## src/rtl/bitonic_sched.sv

```systemverilog
// Issue controller for the 4-input bitonic sorter: credit-gated issue, FWFT result FIFO, frame tracking.
// Optional performance counters are built when BITONIC_SCHED_PERF_EN is defined.
module bitonic_sched #(
  parameter int unsigned DATAWIDTH  = 8,
  parameter int unsigned SORT_LAT   = 3,
  parameter int unsigned FIFO_DEPTH = 8
) (
  input  logic                   clk_i,
  input  logic                   rst_i,
  input  logic                   in_valid_i,
  output logic                   in_ready_o,
  input  logic                   in_last_i,
  input  logic [4*DATAWIDTH-1:0] in_data_i,
  output logic                   sort_valid_o,
  output logic                   sort_last_o,
  output logic [4*DATAWIDTH-1:0] sort_data_o,
  input  logic                   sort_valid_i,
  input  logic                   sort_last_i,
  input  logic [4*DATAWIDTH-1:0] sort_data_i,
  output logic                   out_valid_o,
  input  logic                   out_ready_i,
  output logic                   out_last_o,
  output logic [4*DATAWIDTH-1:0] out_data_o,
  output logic                   frame_done_o,
  output logic                   busy_o,
  output logic                   err_o
`ifdef BITONIC_SCHED_PERF_EN
  ,
  output logic [31:0]            stall_cnt_o,
  output logic [31:0]            group_cnt_o
`endif
);

  localparam int unsigned GW = 4 * DATAWIDTH;
  localparam int unsigned EW = GW + 1;
  localparam int unsigned CW = $clog2(FIFO_DEPTH + 1);
  localparam int unsigned PW = $clog2(FIFO_DEPTH);
  localparam int unsigned OW = $clog2(FIFO_DEPTH + SORT_LAT + 1);

  typedef enum logic [1:0] {
    ST_IDLE,
    ST_RUN,
    ST_DRAIN
  } state_e;

  state_e          state_q, state_d;
  logic [CW-1:0]   credit_q, credit_d;
  logic [OW-1:0]   outst_q, outst_d;
  logic [CW-1:0]   count_q, count_d;
  logic [PW-1:0]   wr_ptr_q, wr_ptr_d;
  logic [PW-1:0]   rd_ptr_q, rd_ptr_d;
  logic            err_q, err_d;
  logic            sort_valid_q, sort_valid_d;
  logic            sort_last_q, sort_last_d;
  logic [GW-1:0]   sort_data_q, sort_data_d;
  logic [EW-1:0]   fifo_mem_q [FIFO_DEPTH];

  logic            fifo_empty_c, fifo_full_c;
  logic [EW-1:0]   head_c;
  logic            pop_c, issue_c, no_outst_c, overflow_c, cap_c, wr_en_c;

  // FIFO head view and handshake decode
  always_comb begin
    fifo_empty_c = (count_q == '0);
    fifo_full_c  = (count_q == CW'(FIFO_DEPTH));
    head_c       = fifo_mem_q[rd_ptr_q];
    out_valid_o  = !fifo_empty_c;
    out_last_o   = !fifo_empty_c && head_c[GW];
    out_data_o   = fifo_empty_c ? '0 : head_c[GW-1:0];
    pop_c        = out_valid_o && out_ready_i;
    in_ready_o   = (state_q != ST_DRAIN) && ((credit_q != '0) || pop_c);
    issue_c      = in_valid_i && in_ready_o;
    no_outst_c   = (outst_q == '0);
    // A full FIFO can still take a beat in the cycle it is popped
    overflow_c   = fifo_full_c && !pop_c;
    cap_c        = sort_valid_i && !no_outst_c;
    wr_en_c      = cap_c && !overflow_c;
    frame_done_o = (state_q == ST_DRAIN) && pop_c && out_last_o;
    busy_o       = (state_q != ST_IDLE) || !fifo_empty_c;
  end

  // Next-state logic
  always_comb begin
    state_d      = state_q;
    credit_d     = credit_q;
    outst_d      = outst_q;
    count_d      = count_q;
    wr_ptr_d     = wr_ptr_q;
    rd_ptr_d     = rd_ptr_q;
    err_d        = err_q;
    sort_valid_d = issue_c;
    sort_last_d  = issue_c && in_last_i;
    sort_data_d  = sort_data_q;

    if (issue_c) sort_data_d = in_data_i;

    if (issue_c && !pop_c && (credit_q != '0)) begin
      credit_d = credit_q - CW'(1);
    end else if (!issue_c && pop_c && (credit_q < CW'(FIFO_DEPTH))) begin
      credit_d = credit_q + CW'(1);
    end

    if (issue_c && !cap_c) begin
      outst_d = outst_q + OW'(1);
    end else if (!issue_c && cap_c) begin
      outst_d = outst_q - OW'(1);
    end

    count_d = count_q + CW'(wr_en_c) - CW'(pop_c);
    if (wr_en_c) wr_ptr_d = wr_ptr_q + PW'(1);
    if (pop_c)   rd_ptr_d = rd_ptr_q + PW'(1);

    if (sort_valid_i && (no_outst_c || overflow_c)) err_d = 1'b1;

    case (state_q)
      ST_IDLE:  if (issue_c) state_d = in_last_i ? ST_DRAIN : ST_RUN;
      ST_RUN:   if (issue_c && in_last_i) state_d = ST_DRAIN;
      ST_DRAIN: if (pop_c && out_last_o) state_d = ST_IDLE;
      default:  state_d = ST_IDLE;
    endcase
  end

  always_ff @(posedge clk_i) begin
    if (rst_i) begin
      state_q      <= ST_IDLE;
      credit_q     <= CW'(FIFO_DEPTH);
      outst_q      <= '0;
      count_q      <= '0;
      wr_ptr_q     <= '0;
      rd_ptr_q     <= '0;
      err_q        <= 1'b0;
      sort_valid_q <= 1'b0;
      sort_last_q  <= 1'b0;
      sort_data_q  <= '0;
    end else begin
      state_q      <= state_d;
      credit_q     <= credit_d;
      outst_q      <= outst_d;
      count_q      <= count_d;
      wr_ptr_q     <= wr_ptr_d;
      rd_ptr_q     <= rd_ptr_d;
      err_q        <= err_d;
      sort_valid_q <= sort_valid_d;
      sort_last_q  <= sort_last_d;
      sort_data_q  <= sort_data_d;
    end
  end

  // Storage is data-only; validity comes from count_q
  always_ff @(posedge clk_i) begin
    if (wr_en_c) fifo_mem_q[wr_ptr_q] <= {sort_last_i, sort_data_i};
  end

  assign sort_valid_o = sort_valid_q;
  assign sort_last_o  = sort_last_q;
  assign sort_data_o  = sort_data_q;
  assign err_o        = err_q;

`ifdef BITONIC_SCHED_PERF_EN
  logic [31:0] stall_cnt_q, stall_cnt_d;
  logic [31:0] group_cnt_q, group_cnt_d;

  // Saturating event counters
  always_comb begin
    stall_cnt_d = stall_cnt_q;
    group_cnt_d = group_cnt_q;
    if (in_valid_i && !in_ready_o && (stall_cnt_q != '1)) stall_cnt_d = stall_cnt_q + 32'(1);
    if (issue_c && (group_cnt_q != '1)) group_cnt_d = group_cnt_q + 32'(1);
  end

  always_ff @(posedge clk_i) begin
    if (rst_i) begin
      stall_cnt_q <= '0;
      group_cnt_q <= '0;
    end else begin
      stall_cnt_q <= stall_cnt_d;
      group_cnt_q <= group_cnt_d;
    end
  end

  assign stall_cnt_o = stall_cnt_q;
  assign group_cnt_o = group_cnt_q;
`else
  // Performance counters are not built in this configuration
`endif

endmodule

```

## config.mk

```make
export PLATFORM = ihp-sg13g2
export DESIGN_NAME = bitonic_sched
export DESIGN_NICKNAME = d
export VERILOG_FILES = /design/src/rtl/bitonic_sched.sv
export SDC_FILE = /design/constraint.sdc
export NUM_CORES = 1
export LEC_CHECK = 0
export ABC_AREA = 1
export ABC_CLOCK_PERIOD_IN_PS = 1600
export BUFFER_PORTS_ARGS = -buffer_cell sg13g2_buf_2
export CORE_MARGIN = 20
export CORE_UTILIZATION = 45
export CTS_BUF_LIST = sg13g2_buf_2
export DETAILED_ROUTE_END_ITERATION = 16
export SLEW_MARGIN = 20
export SYNTH_ARGS = -nofsm -noshare
export SYNTH_HDL_FRONTEND = slang
export SYNTH_SLANG_ARGS = --single-unit
export TNS_END_PERCENT = 1
```

## constraint.sdc

```tcl
create_clock -name clk_i -period 1.6 [get_ports clk_i]
set_input_delay 0.24 -clock clk_i [delete_from_list [all_inputs] [get_ports clk_i]]
set_output_delay 0.24 -clock clk_i [all_outputs]
set_load 0.01 [all_outputs]
```

### Word-level counts from Yosys, hierarchy flattened

Memories as Yosys holds them, arrays and structs flattened. A register that Yosys moved wholly into a read port is not among the register bits.
Cells that the tools add are included.

* flip-flop bits (word level): 55
* bits in writable memories: 264
* bits of input ports: 71
* output and inout bits: 72
* logic and storage cells: 76
* memories: 1

* add/subtract/negate cells: 8
* $lt $le $gt $ge: 1
* equality and inequality tests: 7
* muxes and demuxes: 14
* reductions and logical operators: 35

Memory list
* fifo_mem_q: words 8, bits a word 33, rd ports 1, clocked after Yosys merged registers in 1, wr ports 1, line 56 `logic [EW-1:0] fifo_mem_q [FIFO_DEPTH];`

Operators with widths (count)
* 32-bit two-way mux: 1
* 1-bit logical AND: 18
* 4-bit two-way mux: 4
* 4-bit by 1-bit adder with 4-bit output, second input constant: 2
* 4-bit zero test: 2
* 2-bit two-way mux: 4
* 4-bit by 1-bit subtractor with 4-bit output, second input constant: 2
* 3-bit by 1-bit adder with 3-bit output, second input constant: 2
* 1-bit zero test: 6
* 3-bit two-way mux: 2
* 2-bit != test, second input constant: 3
* 2-bit one-hot mux with 3 select lines: 1
* 2-bit nonzero test: 3
* 4-bit by 1-bit adder with 4-bit output: 1
* 4-bit equality test, second input constant: 1
* 4-bit less-than comparator, second input constant: 1
* 4-bit nonzero test: 1
* 4-bit by 1-bit subtractor with 4-bit output: 1
* 1-bit logical OR: 3
* 3-bit AND reduction: 1
* 2-bit by 1-bit equality test with 1-bit output, second input constant: 1
* 2-bit equality test, second input constant: 1
* 2-bit zero test: 1
* 1-bit two-way mux: 2
* 2-bit by 1-bit != test with 1-bit output, second input constant: 1

### Depth between registers and ports, before layout

Gate-level depths: netlist of run 1.

* depth in word-level cells: 11
* mapped depth: 14
* depth with buffers taken out: 12

### Worst setup path after synthesis of run 1

No wires, ideal clock.

* path type: register to register
* start: register outst_q[0]
* end: memory fifo_mem_q[7][10] in the netlist's numbering
* library setup time: 126 ps
* data arrival time: 1159 ps
* data required time: 1474 ps
* slack: 315 ps
* cell stages (with the launch flop): 13
* path buffers: 3
* clock period less this slack: 1285 ps
* cell sequence: dfrbpq_1 buf_8 nor2_2 nand3_1 nand2_2 inv_4 nand2_2 nor2_2 inv_2 nor3_2 buf_8 buf_16 a21oi_2

* longest elaborated chain between the ends: 6

RTL lines
* start: declaration: line 48 `logic [OW-1:0] outst_q, outst_d;`
* start signal: assignment: line 138 `outst_q <= outst_d;`
* 4-bit zero test: line 73 `no_outst_c = (outst_q == '0);`
* 1-bit zero test: line 76 `cap_c = sort_valid_i && !no_outst_c;`
* 1-bit logical AND: line 76
* 1-bit logical AND: line 77 `wr_en_c = cap_c && !overflow_c;`
* 1-bit two-way mux: line 151 `if (wr_en_c) fifo_mem_q[wr_ptr_q] <= {sort_last_i, sort_data_i};`
* 1-bit two-way mux (not written as such): line 151
* end: declaration: line 56

No other way between the ends.

==> results.md, run 1 <==
- Largest net degree at the start of global routing: 17
- DRT Pass-1 Iters: 4
- Post-Syn Area: 27,700 µm²
- WL Metal2: 30,400 µm
- Cts bufs inserted: 97
- Startpoint Class: flip-flop
- Initial Util: 0.462
- Die height: 288 µm
- Synth Instances: 1,681
- Clock buffer depth: 3
- Avg Cell Area, Syn: 16.5 µm²
- Highest clock rate: 0.548 GHz
- Drt via density: 5.26
- Final Total Pwr: 23.1 mW
- Worst-path clk slew: 0.05 ns
- Clock Root Buffer: buf_2
- Power per Cell Area: 658 nW/µm²
- RR Endpoint: fifo_mem_q[7][30]$_DFFE_PP_
- Worst EP required: 1.36 ns
- DR vias: 12,900
- Routed Metal3 length: 23,000 µm
- Drt first-iter violations: 443
- Slew Limit Fails: 0
- Reg2reg path depth: 13
- # IOs: 143
- Core Util, Final: 0.586
- Die width: 288 µm
- Max-fanout violation count: 1
- Routed Wire Length: 54,300 µm
- Share of layout cells above drive strength 1: 0.183
- Final instance area: 35,100 µm²
- Post-synthesis sequential area ratio: 0.570
- Share of the synthesized area in the top cell type: 0.570
- Placed cell area: 32,000 µm²
- Worst rel slew slack: 0.888
- Synth area leader: dfrbpq_1
- Hold Path Depth: 3
- Max-cap violations: 0
- DRC violations left: 0
- CP dominant cell by count: o21ai_1
- Actual slew at the worst max-slew pin: 0.280 ns
- Die area: 83,000 µm²
- CP Class: reg -> out
- Synthesis-stage register bit count: 322
- Syn. warnings: 1
- Highest routed layer: Metal5
- Total track usage: 0.0838
- CP cell instances: inv_8 -> buf_16 -> buf_8 -> buf_2 -> a21oi_1 -> o21ai_1 -> o21ai_1 -> o21ai_1 -> a21oi_1 -> buf_2
- Final estimated routing congestion in global placement: 0.496
- First-pass GRT wire length: 84,800 µm
- RSZ-0062 raised after global routing: yes
- Tap cells: 0
- Yosys cell types: 29
- Crit path max-delay cell type: dfrbpq_2
- Hold_sp: sort_data_i[30]
- Post-Layout Cell Count: 2,455
- Vias in the first global route: 13,200
- Status: finished, violations left
- Cell Rows: 64
- HP Class: in -> reg
- Initial antenna violation count: 1
- Critical R2R Launch: outst_q[2]$_SDFFE_PP0P_
- Peak supply drop: 0.00953 V
- Clock skew: 0.0374 ns
- Leakage: 1720 nW
- Ant. Diodes: 0
- Largest delay contributor family on the critical path: buffers and inverters
- Final WS setup: -0.226 ns
- Buffers and inverters on the worst path: 5
- Setup crit end kind: output port
- Metal4 routed WL: 908 µm
- Core Region: 59,900 µm²
- Routed len/inst: 22.1 µm
- Clk sink count: 322
- Hold Path Sink: fifo_mem_q[7][30]$_DFFE_PP_
- H-tree levels: 4
- I/O Buffers: 142
- Final Hold Fails: 0
- GRT Residual Overflow: 0
- Leading post-synthesis cells by cell area: dfrbpq_1 57%, o21ai_1 13%, nand2_1 6.5%, a21oi_1 4.8%, inv_1 2.9%
- Endpoints failing setup: 35
- Crit share post-route: 1.14
- Worst EP arrival: 1.59 ns
- Reg-to-reg setup timing slack: 0.08 ns
- Minimum clock period: 1.83 ns
- Total placed cells including tap cells: 2,228
- Layout area overhead: 26.8%
- Worst skew pair latency: 0.52 ns
- Post-route ant nets: 0
- Failing checks: max-fanout violations, negative setup slack
- Detailed placement HPWL: 39,600 µm
- Nets: 2,476
- CP max FO: 8
- Crit-path max cell delay: 0.28 ns
- CTS tree: done
[sequential cells by signal (all words and copies together) (netlist names), 2 cells and up, named ones only]
| name | cells |
|---|---|
| count_q | 4 |
| rd_ptr_q | 3 |
| sort_data_o | 32 |
| credit_q | 4 |
| outst_q | 4 |
| fifo_mem_q | 264 |
| state_q | 2 |
| wr_ptr_q | 3 |
[worst register-to-register path, stage delays in order, from the launching register on]
cell	delay (ns)
dfrbpq_2	0.21
inv_1	0.06
nand3_1	0.07
nand2_2	0.09
inv_4	0.04
nand2_2	0.10
nor2_2	0.15
inv_2	0.06
nor3_2	0.16
buf_8	0.14
buf_8	0.09
buf_4	0.11
nor2_1	0.05
a21oi_2	0.05
[stage by stage]
step	hold slack, ns	setup WS, ns	setup TNS, ns
3_5_place_dp	0.277	-0.0887	-0.708
4_1_cts	0.00559	-0.255	-7.37
6_report	0.0645	-0.226	-5.80
2_1_floorplan	0.257	0.315	0
3_3_place_gp	0.274	0.0916	0
5_1_grt	0.000470	-0.386	-12.77
[metal layers]
layer   global-route usage  vias to the layer above
Metal4            0.000976                        2
Metal1                   -                     7003
Metal2               0.209                     5768
Metal5                   0                        -
Metal3               0.133                      142
[final cells by class]
cell class              instances  area, µm²
clock buffers                  97        880
clock inverters                52        303
fillers                      3299      24800
inverters                     156        882
multi-input cells            1075       9940
flip-flops and latches        322      15800
tie cells                     322       2340
repair buffers                431       4990
[Yosys cell counts, drive strengths merged]
| master | number |
|---|---|
| a21oi | 178 |
| nor3 | 13 |
| nand3 | 11 |
| xor2 | 1 |
| nor2b | 5 |
| tiehi | 1 |
| and3 | 2 |
| buf | 127 |
| nor2 | 86 |
| xnor2 | 9 |
| a22oi | 33 |
| inv | 156 |
| dfrbpq | 322 |
| nand2 | 256 |
| nand3b | 2 |
| nand2b | 38 |
| o21ai | 405 |
| nand4 | 3 |
| mux2 | 33 |
[power by group]
part | internal [mW] | total (mW) | switching [mW]
combinational | 2.41 | 5.63 | 3.22
sequential | 13.4 | 14.1 | 0.628
clock | 1.30 | 3.42 | 2.12
total | 17.2 | 23.1 | 5.96
[kinds of logic after synthesis]
family,share of synthesized area
flip-flops,0.570
other,0.000262
multiplexers,0.0216
AO/OA/AOI/OAI,0.210
XOR/XNOR,0.00524
buffers and inverters,0.0765
AND/OR/NAND/NOR,0.117
[placed cells by master, fill, tap and decap left out]
master / instances
buf_1: 111
dlygate4sd3_1: 67
xor2_1: 1
nor2b_1: 5
dfrbpq_2: 6
buf_2: 284
nand2b_2: 1
o21ai_1: 405
a21oi_1: 125
and3_1: 2
a22oi_1: 33
xnor2_1: 9
nand3_1: 11
nor2_1: 80
inv_2: 19
tiehi: 322
nand4_1: 3
nand2_2: 11
nand3b_1: 2
inv_8: 1
buf_16: 3
nand2_1: 245
buf_4: 25
nor3_2: 2
dfrbpq_1: 316
buf_8: 38
nor2_2: 6
mux2_1: 33
inv_4: 1
nand2b_1: 37
inv_1: 187
nor3_1: 11
a21oi_2: 53
[worst max path at each step]
stage	from	endpoint	slack, ns	depth (start not counted)
6_report	flip-flop	out_data_o[14]	-0.23	10
5_1_grt	flip-flop	out_data_o[29]	-0.39	10
4_1_cts	flip-flop	out_data_o[14]	-0.26	10
3_5_place_dp	outst_q[2]$_SDFFE_PP0P_	fifo_mem_q[7][10]$_DFFE_PP_	-0.09	13
3_3_place_gp	count_q[1]$_SDFF_PP0_	count_q[3]$_SDFF_PP0_	0.09	10
2_1_floorplan	outst_q[0]$_SDFFE_PP0P_	fifo_mem_q[7][10]$_DFFE_PP_	0.31	12
[timing repair]
| action | CTS | global route |
|---|---|---|
| hold endpoints to repair | 40 | 71 |
| setup buffers | 4 | 7 |
| hold buffers | 38 | 29 |
| gates resized for setup | 97 | 60 |
| setup endpoints to repair | 51 | 177 |
| pin swaps | 5 | 13 |
Power figures use the tool's default switching activity.
==> run 2, diff against run 1 <==
==> constraint.sdc (replaced) <==
create_clock -name clk_i -period 1.6 [get_ports clk_i]
set_input_delay 0.08 -clock clk_i [delete_from_list [all_inputs] [get_ports clk_i]]
set_output_delay 0.08 -clock clk_i [all_outputs]
set_load 0.01 [all_outputs]
==> run 2 against run 1 <==
Against the previous run:
- the run still ends with max-fanout violations, negative setup slack unresolved
- first-iteration DRC count is 67% higher
- largest cell class unchanged
- critical path depth is 4 lower
- critical endpoint is now out_data_o[10]
- clock skew is 0.0067 ns lower
- core utilization is 0.25 points lower
- sequential cell count stayed put
- critical path type unchanged
- combinational power is 2% higher
==> results.md, run 2 (same netlist as run 1, synthesis figures left out) <==
- Die height: 288 µm
- Leakage: 1750 nW
- Final estimated routing congestion in global placement: 0.501
- # IOs: 143
- Setup crit end kind: output port
- Clock skew: 0.0307 ns
- Initial antenna violation count: 1
- Max-cap violations: 0
- Fill cells: 3,249
- Largest net degree at the start of global routing: 17
- Most frequent cells in the layout: 405 x o21ai_1, 322 x tiehi, 316 x dfrbpq_1
- Comb power frac: 0.248
- Share of layout cells above drive strength 1: 0.175
- Startpoint Class: flip-flop
- Most common cell after layout, fill and taps aside: o21ai_1
- Switching power of the nets: 5.90 mW
- GRT Residual Overflow: 0
- CP Class: reg -> out
- Status: finished, violations left
- Final Hold Fails: 0
- Tap cells: 0
- HP Class: in -> reg
- DRT Pass-1 Iters: 5
- DR vias: 13,000
- Peak supply drop: 0.0232 V
- Clock Root Buffer: buf_2
- Worst rel slew slack: 0.882
- Power per Cell Area: 661 nW/µm²
- Worst-path clk slew: 0.06 ns
- DRC violations left: 0
- Core Region: 59,900 µm²
- Minimum clock period: 1.61 ns
- Highest clock rate: 0.620 GHz
- First-pass GRT wire length: 86,300 µm
- Net Sw Frac: 0.255
- RSZ-0062 raised after global routing: yes
- Clock power share: 0.143
- Drt first-iter violations: 742
- Worst EP required: 1.52 ns
- Layout area overhead: 26.2%
- Final WS setup: -0.0122 ns
- Clk sink count: 322
- Top reg by flops: fifo_mem_q
- Cell Rows: 64
- Ant. Diodes: 0
- Pre-CTS setup slack: 0.120 ns
- Number of flip-flops in the largest register: 264
- Final Total Pwr: 23.1 mW
- Actual slew at the worst max-slew pin: 0.296 ns
- Total track usage: 0.0850
- Endpoints failing setup: 4
- Final instance area: 35,000 µm²
- Worst EP arrival: 1.53 ns
- Hold Path Depth: 4
- Slew Limit Fails: 0
- I/O Buffers: 142
- CP max FO: 8
- Die area: 83,000 µm²
- Routed Wire Length: 54,400 µm
- CTS tree: done
- Final TNS setup: -0.0396 ns
- Placed cell area: 31,900 µm²
- Cts bufs inserted: 95
- Die width: 288 µm
- Post-route ant nets: 0
- Routed len/inst: 22.2 µm
- Vias in the first global route: 13,400
- H-tree levels: 4
- Max-fanout violation count: 1
- Clock buffer depth: 3
- Initial Util: 0.462
- Worst skew pair latency: 0.51 ns
- Crit share post-route: 1.01
- Sequential share of power: 0.609
- Detailed placement HPWL: 40,300 µm
- Reg2reg path depth: 13
- Drt via density: 5.33
- P_int: 17.2 mW
- Failing checks: max-fanout violations, negative setup slack
- Nets: 2,473
[run 2: path summary, 6_finish.rpt]
kind                             from                            to  slack (ns)
min reg2reg  rd_ptr_q[2]$_SDFFE_PP0P_                     flip-flop        0.29
min                     in_data_i[19]  sort_data_o[19]$_SDFFE_PP0P_        0.16
max                         flip-flop                out_data_o[10]       -0.01
max reg2reg   outst_q[1]$_SDFFE_PP0P_   fifo_mem_q[7][28]$_DFFE_PP_        0.13
[run 2: per-stage QoR]
stage / util / hold WS (ns) / std cells
final: 0.584 / 0.158 / 2447
after global routing: 0.584 / 0.0807 / 2447
after CTS: 0.580 / 0.124 / 2446
after detailed placement: 0.532 / 0.266 / 2230
after global placement: 0.532 / 0.275 / 2230
after floorplan: - / 0.192 / 2002
[run 2: cell type report]
type / instances / area, µm² / area share
Multi-Input combinational cell: 1075 / 9920 / 0.284
Inverter: 156 / 884 / 0.0253
Tie cell: 322 / 2340 / 0.0668
Sequential cell: 322 / 15800 / 0.451
Clock inverter: 45 / 252 / 0.00721
Timing Repair Buffer: 430 / 4910 / 0.141
Clock buffer: 97 / 880 / 0.0252
[run 2: what timing repair did]
item / CTS / global route
gates resized for setup: 111 / 40
pin swaps: 13 / 19
hold endpoints to repair: 314 / 0
hold buffers: 71 / 0
endpoints found under the setup margin: 36 / 85
setup buffers: 3 / 1
[run 2: power groups by stage]
stage	clock network, mW	registers (mW)	logic [mW]
after CTS	3.35	14.1	5.65
after detailed placement	0	14.2	5.29
after global routing	3.71	14.2	6.45
final	3.30	14.1	5.74
after floorplan	0	14.1	3.42
after global placement	0	14.2	5.14
[run 2: critical path: stages, from the launching register on]
cell and delay, ns:
dfrbpq_2 0.26, buf_4 0.16, buf_2 0.14, mux2_1 0.19
a22oi_1 0.11, a21oi_2 0.09, buf_2 0.09
[run 2: metal layers]
| layer | GRT usage | up-vias | wire length (µm) |
|---|---|---|---|
| Metal1 | - | 6993 | - |
| Metal2 | 0.212 | 5841 | 29800 |
| Metal3 | 0.136 | 193 | 23400 |
| Metal4 | 0 | 4 | 1170 |
| Metal5 | 0 | - | 29 |
